===== config.mk =====
export PLATFORM = asap7
export DESIGN_NAME = clock_switch_ctrl
export DESIGN_NICKNAME = d
export VERILOG_FILES = /design/src/rtl/clock_switch_ctrl.sv
export SDC_FILE = /design/constraint.sdc
export NUM_CORES = 1
export LEC_CHECK = 0
export ABC_AREA = 1
export BUFFER_PORTS_ARGS = -buffer_cell BUFx2_ASAP7_75t_R
export CAP_MARGIN = 20
export CORE_MARGIN = 2
export CORE_UTILIZATION = 54
export CORNER = TC
export DETAILED_ROUTE_END_ITERATION = 12
export MAX_ROUTING_LAYER = M5
export PLACE_DENSITY = 0.84
export SETUP_SLACK_MARGIN = 10.0
export SLEW_MARGIN = 20
export SYNTH_ARGS = -nofsm -noshare
export SYNTH_HDL_FRONTEND = slang
export SYNTH_SLANG_ARGS = --single-unit

===== constraint.sdc =====
# times in ps, capacitances in fF
create_clock -name clk -period 300 [get_ports clk]
set_input_delay 30 -clock clk [delete_from_list [all_inputs] [get_ports clk]]
set_output_delay 30 -clock clk [all_outputs]
set_load 0.5 [all_outputs]

===== src/rtl/clock_switch_ctrl.sv =====
// Break-before-make sequencer for a glitch-free clock mux: verifies the target
// clock's heartbeat, then walks the one-hot select through an all-zero guard window.
module clock_switch_ctrl #(
    parameter int NUM_CLOCKS    = 3,
    parameter int DEFAULT_IDX   = 0,
    parameter int GUARD_CYCLES  = 64,
    parameter int SETTLE_CYCLES = 256,
    parameter int HB_TIMEOUT    = 1024,
    localparam int IDX_W = (NUM_CLOCKS > 1) ? $clog2(NUM_CLOCKS) : 1
) (
    input  logic                  clk,
    input  logic                  reset,
    input  logic                  req_valid,
    input  logic [IDX_W-1:0]      req_idx,
    output logic                  req_ready,
    input  logic [NUM_CLOCKS-1:0] heartbeat,
    input  logic                  err_clear,
    output logic [NUM_CLOCKS-1:0] clk_select,
    output logic                  domain_reset,
    output logic [IDX_W-1:0]      cur_idx,
    output logic                  busy,
    output logic                  err_dead_clock,
    output logic                  err_bad_req,
    output logic [7:0]            switch_count
);

    localparam int CNT_MAX_GS = (GUARD_CYCLES > SETTLE_CYCLES) ? GUARD_CYCLES : SETTLE_CYCLES;
    localparam int CNT_MAX    = (CNT_MAX_GS > HB_TIMEOUT) ? CNT_MAX_GS : HB_TIMEOUT;
    localparam int CNT_W      = $clog2(CNT_MAX + 1);

    localparam logic [CNT_W-1:0] GUARD_LAST  = CNT_W'(GUARD_CYCLES - 1);
    localparam logic [CNT_W-1:0] SETTLE_LAST = CNT_W'(SETTLE_CYCLES - 1);
    localparam logic [CNT_W-1:0] HB_LAST     = CNT_W'(HB_TIMEOUT - 1);
    localparam logic [IDX_W:0]   NUM_CLK_EXT = (IDX_W + 1)'(NUM_CLOCKS);
    localparam logic [IDX_W-1:0] DEF_IDX     = IDX_W'(DEFAULT_IDX);

    typedef enum logic [2:0] {
        S_IDLE,
        S_CHECK,
        S_ASSERT_RST,
        S_DESELECT,
        S_SELECT
    } state_t;

    state_t                  state;
    logic [IDX_W-1:0]        target;
    logic [CNT_W-1:0]        cnt;
    logic                    edge_seen;
    logic [NUM_CLOCKS-1:0]   hb_sync1;
    logic [NUM_CLOCKS-1:0]   hb_sync2;
    logic [NUM_CLOCKS-1:0]   hb_hist;
    logic                    hb_hit;

    function automatic logic [NUM_CLOCKS-1:0] onehot(input logic [IDX_W-1:0] idx);
        return NUM_CLOCKS'(1) << idx;
    endfunction

    // An edge is any change between the last synchronizer stage and its history flop.
    assign hb_hit    = |((hb_sync2 ^ hb_hist) & onehot(target));
    assign req_ready = (state == S_IDLE);

    always_ff @(posedge clk) begin
        if (reset) begin
            // Reset lands in DESELECT so the startup sequence reuses the normal
            // guard/settle path toward DEFAULT_IDX.
            state          <= S_DESELECT;
            target         <= DEF_IDX;
            cur_idx        <= DEF_IDX;
            cnt            <= '0;
            edge_seen      <= 1'b0;
            clk_select     <= '0;
            domain_reset   <= 1'b1;
            busy           <= 1'b1;
            err_dead_clock <= 1'b0;
            err_bad_req    <= 1'b0;
            switch_count   <= '0;
            hb_sync1       <= '0;
            hb_sync2       <= '0;
            hb_hist        <= '0;
        end else begin
            hb_sync1 <= heartbeat;
            hb_sync2 <= hb_sync1;
            hb_hist  <= hb_sync2;

            // NOTE: non-blocking assignments let a later set in the FSM below
            // override this clear within the same edge, so a new error wins.
            if (err_clear) begin
                err_dead_clock <= 1'b0;
                err_bad_req    <= 1'b0;
            end

            case (state)
                S_IDLE: begin
                    if (req_valid) begin
                        if ({1'b0, req_idx} >= NUM_CLK_EXT) begin
                            err_bad_req <= 1'b1;
                        end else if (req_idx != cur_idx) begin
                            target    <= req_idx;
                            state     <= S_CHECK;
                            busy      <= 1'b1;
                            cnt       <= '0;
                            edge_seen <= 1'b0;
                        end
                    end
                end

                S_CHECK: begin
                    if (hb_hit && edge_seen) begin
                        state        <= S_ASSERT_RST;
                        domain_reset <= 1'b1;
                    end else begin
                        if (hb_hit) begin
                            edge_seen <= 1'b1;
                        end
                        if (cnt == HB_LAST) begin
                            err_dead_clock <= 1'b1;
                            state          <= S_IDLE;
                            busy           <= 1'b0;
                        end else begin
                            cnt <= cnt + CNT_W'(1);
                        end
                    end
                end

                S_ASSERT_RST: begin
                    state      <= S_DESELECT;
                    clk_select <= '0;
                    cnt        <= '0;
                end

                S_DESELECT: begin
                    if (cnt == GUARD_LAST) begin
                        state      <= S_SELECT;
                        clk_select <= onehot(target);
                        cnt        <= '0;
                    end else begin
                        cnt <= cnt + CNT_W'(1);
                    end
                end

                S_SELECT: begin
                    if (cnt == SETTLE_LAST) begin
                        state        <= S_IDLE;
                        busy         <= 1'b0;
                        domain_reset <= 1'b0;
                        cur_idx      <= target;
                        // Startup selects the already-committed source and is not counted.
                        if (target != cur_idx) begin
                            switch_count <= switch_count + 8'd1;
                        end
                    end else begin
                        cnt <= cnt + CNT_W'(1);
                    end
                end

                default: begin
                    state        <= S_DESELECT;
                    clk_select   <= '0;
                    domain_reset <= 1'b1;
                    busy         <= 1'b1;
                    cnt          <= '0;
                end
            endcase
        end
    end

endmodule


==> reports/summary.md, run 1 <==
0 antenna diodes ended up in the layout. After legalization and detailed placement, the total HPWL measured 486 um. The routed design could run at a clock period as short as 283 ps. The mean instance size in the synthesized netlist came out at 0.124 um^2. The design draws 0.616 mW. The tools report the final hold slack as 6.15 ps. The run gives 5 as the number of clock buffers inserted by TritonCTS.

The layout-stage area growth over the synthesis result was 18.1%; the synthesis-stage register bit count was 43. The full die area was 155 um^2. The run gives 312 as the number of cells produced by synthesis. The CTS clock-pin slew for the worst setup and hold paths works out to 39 ps. Combined flip-flop and latch cell area: 12.5 um^2. For the final database, setup skew stands at 5.17 ps.

The worst IR drop on VDD was 0.00401 V; the slack of the critical path was 16.8 ps. Type of the worst setup path: reg2reg. The tools report the area of the mapped netlist as 38.7 um^2. The run finished with clean final reports. Ranked by instance count, the synthesized netlist is headed by NAND2x1_ASAP7_75t_R, DFFHQNx1_ASAP7_75t_R, INVx1_ASAP7_75t_R, NOR2x1_ASAP7_75t_R, AOI21x1_ASAP7_75t_R. The run gives 321 as the number of nets in the synthesized netlist. The total number of vias was 2,580; the wire length reported by the detailed router was 638 um. The multi-input combinational cells in the finished layout cover a total of 23.3 um^2. The floorplan has 30 rows. The detailed router finished its first iteration with 34 violations. STA classifies the critical path endpoint as a flop. Data arrival time of the worst path: 322 ps.

The number of H-tree levels is 2, and the vertical die dimension is 12.5 um. The number of global-route vias before repair is 2,431, and the clock insertion delay at the later pin of the skew report is 55 ps. The most frequent cell after synthesis was NAND2x1_ASAP7_75t_R.

Summed over all cells, the static leakage comes to 43.5 nW. Entering global routing, the biggest net connects 27 pins. For the pin with the worst max-slew slack, the measured transition is 132 ps. Max-cap violations in this run came to 0. After detailed routing, the number of vias per cell comes to 5.94. For the number of synthesis warnings, the log shows 1.

During placement, the flow inserted port buffers numbering 26. Summed over all failing endpoints, the final setup total negative slack is 0 ps. Setup violations remaining at the end of the flow were counted as 0. TritonCTS built the clock tree. 27 I/O pins were placed. The run gives 57.1% as the initial standard-cell utilization of the core.

The worst path uses 94.4% of the clock period. The logs give 333 for the final-layout fill cell count and 0 for the number of hold violations in the final report. Sorting the synthesized cells by area gives the leading types as DFFHQNx1_ASAP7_75t_R, NAND2x1_ASAP7_75t_R, NOR2x1_ASAP7_75t_R. The proportion of layout cells with a drive suffix above 1 was 31.8%. Setup repair after global routing could not meet its margin everywhere. For the total routing usage reported by global routing, the log shows 6.72%.

The tools report the number of slew-limit violations in the final report as 0. The top-area cell type share of the netlist area was 32.4%. Sequential cells were found to cover 32.4% of the synthesized design area. The longest clock path from root to sink contains 2 buffers.

After detailed routing, the average wire length per cell comes to 1.47 um. The synthesized netlist contains 28 unique library cells. The run gives 3 as the number of detailed-route iterations in the first pass. The total area inside the core boundary comes to 67.8 um^2. In the routed design, unresolved DRC markers number 0.

Prior to clock tree synthesis, the placed netlist has a worst setup slack of 8.79 ps. Of all cell types, the one taking the most synthesized area is DFFHQNx1_ASAP7_75t_R. For the worst setup path, the data required time is 339 ps. The congestion estimate from routability-driven global placement came to 0.620. The logic depth of the worst register-to-register path is 9, and the power density over cell area is 13,500 nW/um^2. In this run the worst path has a maximum fanout of 8.

Among all flip-flop cells after synthesis, the most frequent one is DFFHQNx1_ASAP7_75t_R. Proportion of synthesized flip-flops having asynchronous set or reset: 0%. Headroom to the max-slew limit came out at 58.6%. Remaining antenna violation count after routing: 0. In this run the clock root is driven by a BUFx2_ASAP7_75t_R.

Class of the tightest hold or removal check: in2reg. For the global-route wire length before repair, the log shows 1060 um. The count of clock tree sinks came out at 43. Maximum frequency from static timing analysis: 3530 MHz. The worst hold path was traced through 3 stages.

At the end of the flow, the number of nets in the layout was 383. After global routing the overflow that remains totals 0. STA classifies the critical path startpoint as a flop. The die width was 12.5 um.
-- where the power goes --
group	internal [mW]	switching, mW	total (mW)
Clock	0.0370	0.0525	0.0895
Combinational	0.140	0.171	0.311
Sequential	0.200	0.0143	0.215
-- final timing paths --
check | start | to | slack, ps
setup / recovery | state[0] | cnt[9] | 17
hold / removal | heartbeat[0] | hb_sync1[0] | 6
setup reg to reg | state[0] | cnt[9] | 17
hold reg to reg | hb_sync1[0] | hb_sync2[0] | 48
-- critical path, cell delays in order (launching register included) --
cell	delay, ps
DFFHQNx1_ASAP7_75t_R	71
INVx1_ASAP7_75t_R	17
OR3x2_ASAP7_75t_R	44
INVx2_ASAP7_75t_R	16
NAND3x2_ASAP7_75t_R	17
NAND2x2_ASAP7_75t_R	17
NOR2x2_ASAP7_75t_R	18
BUFx6f_ASAP7_75t_R	27
AO21x1_ASAP7_75t_R	25
AOI21x1_ASAP7_75t_R	13
-- layout by cell type (no fill, tap or decap) --
cell type,netlist,routed
XNOR2x2_ASAP7_75t_R,1,1
XOR2x2_ASAP7_75t_R,12,12
AND3x2_ASAP7_75t_R,1,1
BUFx6f_ASAP7_75t_R,1,5
AND2x2_ASAP7_75t_R,6,6
AND4x1_ASAP7_75t_R,1,1
OA211x2_ASAP7_75t_R,5,5
INVx1_ASAP7_75t_R,43,42
NAND2x1_ASAP7_75t_R,48,47
BUFx3_ASAP7_75t_R,1,27
AO21x1_ASAP7_75t_R,19,19
BUFx10_ASAP7_75t_R,0,1
BUFx4f_ASAP7_75t_R,0,1
AND3x1_ASAP7_75t_R,7,7
NAND3x2_ASAP7_75t_R,2,2
INVx2_ASAP7_75t_R,5,6
OR4x1_ASAP7_75t_R,1,1
DFFHQNx1_ASAP7_75t_R,43,43
NOR2x2_ASAP7_75t_R,5,5
NOR3x1_ASAP7_75t_R,3,3
OR3x2_ASAP7_75t_R,0,1
BUFx2_ASAP7_75t_R,4,35
OA21x2_ASAP7_75t_R,6,6
NAND2x2_ASAP7_75t_R,3,4
OR3x1_ASAP7_75t_R,4,3
AOI21x1_ASAP7_75t_R,27,27
OAI21x1_ASAP7_75t_R,4,4
NAND3x1_ASAP7_75t_R,17,17
NOR2x1_ASAP7_75t_R,41,41
OR2x2_ASAP7_75t_R,1,1
-- kinds of logic (layout without fill, tap and decap cells) --
kind of cell	count (synthesis)	in the layout	synth area share, %
simple gates	140	140	37.8
compound gates	61	61	16.7
buf+inv	55	117	7.65
flops	43	43	32.4
xor+xnor	13	13	5.39
-- layout make-up --
cell class | count | share of cell area, %
Multi-Input combinational cell | 214 | 50.9
Tap cell | 60 | 3.83
Clock buffer | 7 | 1.50
Inverter | 48 | 4.79
Timing Repair Buffer | 62 | 11.6
Sequential cell | 43 | 27.4
-- layer usage --
metal,vias to the layer above,track usage (%),share of wire [%],wire length (um)
M2,1343,10.8,38,242
M4,21,1.74,8.3,53
M1,1105,-,-,-
M6,0,-,0,0
M3,111,11.0,50,318
M7,-,-,0,0
M5,0,1.41,3.8,24
-- state kept, by name, summed over array words and instances (netlist names) --
| register | count |
|---|---|
| domain_reset | 1 |
| err_dead_clock | 1 |
| cur_idx | 2 |
| clk_select | 3 |
| hb_sync2 | 3 |
| hb_sync1 | 3 |
| cnt | 11 |
| busy | 1 |
| target | 2 |
| state | 3 |
| hb_hist | 3 |
| err_bad_req | 1 |
| switch_count | 8 |
| edge_seen | 1 |
-- metrics by stage --
| step | util, % | cell area, um^2 | instances |
|---|---|---|---|
| global placement | 63.5 | 43.1 | 407 |
| CTS | 65.6 | 44.5 | 423 |
| floorplan | - | 38.7 | 312 |
| detailed placement | 63.5 | 43.1 | 407 |
| finish | 67.4 | 45.7 | 434 |
| global route | 67.4 | 45.7 | 434 |
-- timing repair --
item,4_1_cts,5_1_grt
gates resized for setup,1,7
pin swaps,1,11
setup buffers,6,10
hold buffers,3,1
endpoints found under the setup margin,11,14
endpoints found under the hold margin,3,1
No activity file was read; power rests on OpenSTA's default activity.
==> run 2, diff against run 1 <==
Settings changed: CORE_UTILIZATION 54 to 60, PLACE_DENSITY 0.84 to 0.88.
Clock period 300 ps to 265 ps, I/O delays scaled along.
==> run 2 against run 1 <==
Net effect:
- critical path depth stayed put
- sequential power is 13% higher
- the run now ends with setup timing unresolved
- worst hold slack worse by 2.1 ps
- power is 44% higher
- flip-flop and latch count stayed put
- via count is 20% higher
- die area is 6.8% lower
- critical endpoint unchanged
- clock skew is 2.0 ps higher
- register-to-register slack worse by 38 ps
- worst setup slack worse by 38 ps
==> reports/summary.md, run 2 (synthesized netlist as in run 1, its figures left out) <==
The total instance count after detailed placement is 442 (was 407). The number of inserted diodes is 0 (unchanged), and the number of H-tree levels is 2 (unchanged). The power density over cell area was 16,700 nW/um^2 (was 13,500 nW/um^2). Proportion of layout cells with a drive suffix above 1: 43.8% (was 31.8%). The logs give 27 (unchanged) for the number of top-level design ports and 0 (unchanged) for the number of slew-limit violations in the final report. The vertical die dimension is 12.0 um (was 12.5 um). The number of clock buffers inserted by TritonCTS was 5 (unchanged). The tools report the largest buffer count on any clock path as 2 (unchanged). The count of clock tree sinks was 43 (unchanged).

The flow ran to the end, but the final reports show violations. The number of global-route vias before repair is 2,933 (was 2,431), and the average via count per standard cell is 6.37 (was 5.94). The type of the worst setup path was reg2reg (unchanged).

The number of detailed-route iterations in the first pass is 4 (was 3), and the flip-flop count of the largest register, all copies and words added is 11 (unchanged). The endpoint class of the critical path is a flop (unchanged). Total number of vias: 3,103 (was 2,580).

TritonCTS built the clock tree. The most flop-heavy register is cnt (unchanged). Final count of negative-setup-slack endpoints: 24 (was 0). Total routing usage reported by global routing: 9.68% (was 6.72%). The pin count of the biggest net entering global routing was 27 (unchanged). The relative max-transition margin is 56.6% (was 58.6%). Most frequent cells in the layout: BUFx3_ASAP7_75t_R, DFFHQNx1_ASAP7_75t_R, INVx1_ASAP7_75t_R (was NAND2x1_ASAP7_75t_R, DFFHQNx1_ASAP7_75t_R, INVx1_ASAP7_75t_R). The maximum fanout along the worst path is 5 (was 8). Class of the tightest hold or removal check: in2reg (unchanged). Post-layout instance count excluding filler cells: 487 (was 434).

For the number of hold violations in the final report, the log shows 0 (unchanged). The run gives 329 ps (was 322 ps) as the data arrival time of the worst path. The final reports fail on setup timing. The remaining antenna violation count after routing is 0 (unchanged). The worst clock skew on the final layout was 7.14 ps (was 5.17 ps). The logs give 0 (unchanged) for the number of violations of the max-capacitance limit and 1420 um (was 1060 um) for the global-route wire length before repair. The slack of the critical path was -21.6 ps (was 16.8 ps); the core box area was 62.2 um^2 (was 67.8 um^2). The kind of start point of the critical path was a flop (unchanged). The post-detailed-route DRC marker count is 0 (unchanged). The CTS clock-pin slew for the worst setup and hold paths is 48 ps (was 39 ps), and the worst IR drop on VDD is 0.00477 V (was 0.00401 V). For the DRC marker count from the first detailed-route iteration, the log shows 51 (was 34). The die width works out to 12.0 um (was 12.5 um). Registers with the most flip-flops: cnt: 11 flops, switch_count: 8 flops (unchanged). The last weighted congestion value of the routability-driven placer came out at 0.665 (was 0.620).

The logs give 0 (unchanged) for the leftover overflow at the end of global routing and 3490 MHz (was 3530 MHz) for the maximum frequency from static timing analysis. The post-route standard cell area excluding fillers is 52.9 um^2 (was 45.7 um^2), and the initial standard-cell utilization of the core is 62.2% (was 57.1%). The logs give 924 um (was 638 um) for the wire length reported by the detailed router and 29 (was 30) for the cell row count. The total of buffers placed on input and output ports was 26 (unchanged). The full die area was 145 um^2 (was 155 um^2). The tools report the buffer cell driving the clock tree root as BUFx2_ASAP7_75t_R (unchanged). Setup repair after global routing could not meet its margin everywhere. The clock insertion delay at the later pin of the skew report was 61 ps (was 55 ps); the final net count was 437 (was 383). The leakage power figure came out at 58.1 nW (was 43.5 nW).

Final-layout setup total negative slack: -313 ps (was 0 ps). The post-route clock period utilization came out at 108% (was 94.4%). The most frequent standard cell in the layout excluding fill and tap cells was BUFx3_ASAP7_75t_R (was NAND2x1_ASAP7_75t_R).

The placed wire-length estimate was 547 um (was 486 um). The standard cell area after detailed placement came out at 46.7 um^2 (was 43.1 um^2). The routed length per instance came out at 1.90 um (was 1.47 um). The shortest clock period the worst path allows after layout was 287 ps (was 283 ps). The transition time at the pin with the least slew margin came out at 139 ps (was 132 ps). The run gives 0.884 mW (was 0.616 mW) as the total power. The data required time at the worst endpoint is 308 ps (was 339 ps), and the layout-stage area growth over the synthesis result is 36.7% (was 18.1%).
## run 2: cell types whose count changed in the layout (fill, tap and decap cells not counted), sizes merged
cell	before	now
BUF	69	122
NOR2	46	47
INV	48	49
## run 2: worst paths after layout
check / cells past startpoint / to / slack, ps / from
worst min-delay path: 3 / cnt[4] / 4 / reset
worst max register to register: 9 / cnt[9] / -22 / target[0]
worst max-delay path: 9 / cnt[9] / -22 / target[0]
worst min register to register: 1 / hb_sync2[0] / 47 / hb_sync1[0]
## run 2: per-stage QoR
stage                     utilization (%)  setup slack, ps  hold slack [ps]
after floorplan                         -            -26.0             33.5
after global placement               75.1            -13.7             48.9
after detailed placement             75.1            -17.4             49.8
after CTS                            82.4            -8.94             2.45
after global routing                 85.1            -28.0             2.73
final                                85.1            -21.6             4.08
## run 2: cell type report
class | instances | area (um^2)
Clock buffer | 7 | 1.24
Tap cell | 58 | 1.69
Timing Repair Buffer | 115 | 10.7
Multi-Input combinational cell | 215 | 24.3
Sequential cell | 43 | 12.5
Inverter | 48 | 2.23
Fill cell | 224 | 9.27
Clock inverter | 1 | 0.117
## run 2: routing by layer
metal	track usage (%)	vias up	part of all wire, %	routed length [um]
M7	-	-	0	0
M6	-	0	0	0
M5	1.44	0	2.6	24
M4	1.81	35	8.1	75
M3	17.4	175	55	512
M2	14.8	1677	34	311
M1	-	1216	-	-
## run 2: critical path, stage by stage, from the launching register on
cell                  delay (ps)
DFFHQNx1_ASAP7_75t_R          74
INVx2_ASAP7_75t_R             20
NAND2x1_ASAP7_75t_R           15
AOI21x1_ASAP7_75t_R           17
NOR2x1_ASAP7_75t_R            18
AOI21x1_ASAP7_75t_R           22
AOI21x1_ASAP7_75t_R           28
BUFx3_ASAP7_75t_R             33
AO21x1_ASAP7_75t_R            26
AOI21x1_ASAP7_75t_R           13
## run 2: what timing repair did
| action | 4_1_cts | 5_1_grt |
|---|---|---|
| setup endpoints to repair | 29 | 30 |
| cloned | 3 | 0 |
| setup buffers | 14 | 12 |
| gates resized for setup | 31 | 7 |
| hold buffers | 7 | 2 |
| endpoints found under the hold margin | 4 | 1 |
| pin swaps | 31 | 12 |
## run 2: where the power goes
part / internal (mW) / switching, mW / total, mW
Combinational: 0.233 / 0.238 / 0.471
Sequential: 0.227 / 0.0155 / 0.242
Clock: 0.0965 / 0.0735 / 0.170
==> run 3, diff against run 2 <==
Settings changed: GPL_TIMING_DRIVEN set to 0.
==> run 3 against run 2 <==
Net effect:
- the run still ends with setup timing unresolved
- combinational power is 11% lower
- worst setup slack worse by 2.5 ps
- global-route usage down 1.6 points
- power fell by 5.5%
- clock skew fell by 0.15 ps
- sequential power barely moved
==> reports/summary.md, run 3 (synthesized netlist as in run 1, its figures left out) <==
The run gives 0.525 mW (was 0.556 mW) as the total internal power. The critical hold path startpoint is req_idx[0] (was reset). The type of the worst setup path is reg2reg (unchanged).

The logs give 50.3 nW (was 58.1 nW) for the leakage power figure and 20.6% (was 19.2%) for the share of total power in the clock network. The vertical die dimension was 12.0 um (unchanged); the number of clock buffers inserted by TritonCTS was 5 (unchanged). The kind of start point of the critical path was a flop (unchanged). The run gives 79.2% (was 56.6%) as the relative max-transition margin. The remaining antenna violation count after routing was 0 (unchanged); the pin count of the biggest net entering global routing was 16 (was 27). Cells along the critical path: NOR2x2, NAND2x2, NOR2x2, NAND3x2, NOR2x2, NOR2x2, BUFx6f, NAND3x1, AOI21x1 (was INVx2, NAND2x1, AOI21x1, NOR2x1, AOI21x1, AOI21x1, BUFx3, AO21x1, AOI21x1). Clock insertion delay at the later pin of the skew report: 60 ps (was 61 ps). The class of the tightest hold or removal check was in2reg (unchanged).

The number of violations of the max-capacitance limit is 0 (unchanged), and the core box area is 62.2 um^2 (unchanged). The die width was 12.0 um (unchanged); the largest buffer count on any clock path was 2 (unchanged). Setup repair after global routing could not meet its margin everywhere. The net switching share of the total power is 37.1% (was 37.0%), and the maximum frequency from static timing analysis is 3460 MHz (was 3490 MHz). The most frequent standard cell in the layout excluding fill and tap cells was NAND2x1_ASAP7_75t_R (was BUFx3_ASAP7_75t_R).

For the slack of the critical path, the log shows -24.1 ps (was -21.6 ps). The library cell appearing most often on the critical path was NOR2x2_ASAP7_75t_R (was AOI21x1_ASAP7_75t_R). The tools report the data arrival time of the worst path as 338 ps (was 329 ps). The run gives 766 um (was 924 um) as the wire length reported by the detailed router.

The tools report the pre-CTS setup slack as -46.8 ps (was -17.4 ps). Most frequent cells in the layout: NAND2x1_ASAP7_75t_R, BUFx2_ASAP7_75t_R, DFFHQNx1_ASAP7_75t_R (was BUFx3_ASAP7_75t_R, DFFHQNx1_ASAP7_75t_R, INVx1_ASAP7_75t_R). The total of buffers placed on input and output ports was 25 (was 26).

Average via count per standard cell: 6.14 (was 6.37). Start of the worst register-to-register path: cnt[1] (was target[0]). The final-layout setup total negative slack is -432 ps (was -313 ps).

The power share of the sequential group was 29.1% (was 27.4%); the number of hold violations in the final report was 0 (unchanged). Violated checks: setup timing (unchanged). The worst stage delay on the critical path is 75 ps (was 74 ps), and the DRC marker count from the first detailed-route iteration is 72 (was 51). TritonCTS built the clock tree. The maximum fanout along the worst path was 7 (was 5). The proportion of layout cells with a drive suffix above 1 was 38.3% (was 43.8%). The endpoint class of the critical path is a flop (unchanged). The fraction of power consumed by combinational cells is 50.4% (was 53.4%), and the final net count is 407 (was 437).

The placed wire-length estimate was 487 um (was 547 um); the transition time at the pin with the least slew margin was 66.6 ps (was 139 ps). The logic depth of the worst register-to-register path works out to 9 (unchanged). The tools report the buffer cell driving the clock tree root as BUFx2_ASAP7_75t_R (unchanged). The endpoint of the worst-slack reg-to-reg timing path was cnt[1] (was cnt[9]).

The most flop-heavy register is cnt (unchanged). The number of stages on the worst hold path came out at 3 (unchanged). The tools report the worst-case register-to-register setup slack as -24 ps (was -22 ps).

The number of detailed-route iterations in the first pass was 4 (unchanged). The tools report the worst IR drop on VDD as 0.00656 V (was 0.00477 V). The run gives 27 (was 24) as the final count of negative-setup-slack endpoints. Power density over cell area: 16,900 nW/um^2 (was 16,700 nW/um^2). The routed length per instance is 1.68 um (was 1.90 um). The total routing usage reported by global routing was 8.04% (was 9.68%). The cell row count came out at 29 (unchanged). The number of slew-limit violations in the final report is 0 (unchanged), and the total number of vias is 2,806 (was 3,103). The run gives 2 (unchanged) as the number of H-tree levels.

The tools report the number of global-route vias before repair as 2,674 (was 2,933). The tools report the worst hold path endpoint as err_bad_req (was cnt[4]). The net switching component of the power was 0.310 mW (was 0.327 mW); the CTS clock-pin slew for the worst setup and hold paths was 48 ps (about the same). The flip-flop count of the largest register, all copies and words added was 11 (unchanged). The run finished, with violations left.

The post-detailed-route DRC marker count was 0 (unchanged); the post-route clock period utilization was 109% (was 108%). The cell with the largest stage delay on the worst path was DFFHQNx1_ASAP7_75t_R (unchanged). For the worst clock skew on the final layout, the log shows 6.99 ps (was 7.14 ps). The last weighted congestion value of the routability-driven placer came out at 0.643 (was 0.665). Registers with the most flip-flops: cnt: 11 flops, switch_count: 8 flops (unchanged). The data required time at the worst endpoint came out at 314 ps (was 308 ps).

Global-route wire length before repair: 1200 um (was 1420 um). The number of inserted diodes was 0 (unchanged). The tools report the number of top-level design ports as 27 (unchanged).

The run gives 43 (unchanged) as the count of clock tree sinks. Full die area: 145 um^2 (unchanged). The shortest clock period the worst path allows after layout is 289 ps (was 287 ps).

The layout-stage area growth over the synthesis result came out at 27.4% (was 36.7%). The run gives 62.2% (unchanged) as the initial standard-cell utilization of the core. For the leftover overflow at the end of global routing, the log shows 0 (unchanged).
[run 3: changes by cell type in the layout (fill, tap and decap cells not counted), moves of 2 or more]
cell / before / now
BUFx6f_ASAP7_75t_R: 17 / 8
NOR2x2_ASAP7_75t_R: 11 / 8
BUFx2_ASAP7_75t_R: 39 / 43
NAND2x1_ASAP7_75t_R: 39 / 44
NAND2x2_ASAP7_75t_R: 12 / 7
NOR2x1_ASAP7_75t_R: 36 / 38
BUFx3_ASAP7_75t_R: 63 / 38
INVx3_ASAP7_75t_R: 3 / 1
[run 3: worst max-delay path, delay by kind of cell, from the launching register on]
kind	cells	cell delay, ps
and+or+nand+nor	7	156
DFF	1	75
buffers and inverters	1	29
AOI/OAI and AO/OA	1	12
[run 3: worst max-delay path by stage]
stage	from	end
floorplan	cnt[0]	cnt[5]
global placement	cnt[0]	cnt[5]
detailed placement	cnt[0]	cnt[5]
CTS	state[2]	cnt[1]
global route	cnt[1]	cnt[1]
finish	cnt[1]	cnt[1]
[run 3: through the flow]
step	power, mW	hold slack, ps	cells	instance area [um^2]	utilization (%)
2_1_floorplan	0.529	33.5	312	38.7	-
3_3_place_gp	0.560	48.9	395	42.2	67.9
3_5_place_dp	0.563	49.6	395	42.2	67.9
4_1_cts	0.788	0.752	441	47.3	76.1
5_1_grt	0.859	-0.954	457	49.3	79.3
6_report	0.835	4.55	457	49.3	79.3
[run 3: per-layer routing]
layer	GRT usage, %	routed length, um	vias up	share of wire [%]
M5	1.44	19	0	2.5
M4	1.70	53	21	6.9
M3	14.0	414	118	54
M6	-	0	0	0
M7	-	0	-	0
M2	12.4	279	1514	36
M1	-	-	1153	-
[run 3: final cells by class]
class	count	area (um^2)
multi-input cells	214	23.8
fillers	268	12.9
flip-flops and latches	43	12.5
repair buffers	79	6.82
inverters	48	2.32
well taps	58	1.69
clock buffers	7	1.24
plain buffers	7	0.816
clock inverters	1	0.117
[run 3: what timing repair did]
action | 4_1_cts | 5_1_grt
gates cloned | 1 | 0
hold buffers | 8 | 1
setup buffers | 29 | 16
resized for setup | 12 | 10
hold endpoints to repair | 7 | 1
setup endpoints to repair | 27 | 29
pin swaps | 24 | 15
[run 3: power groups by stage]
stage	clock network, mW	registers (mW)	logic (mW)
2_1_floorplan	0	0.255	0.274
3_3_place_gp	0	0.256	0.304
3_5_place_dp	0	0.257	0.306
4_1_cts	0.172	0.243	0.373
5_1_grt	0.178	0.244	0.437
6_report	0.172	0.243	0.420
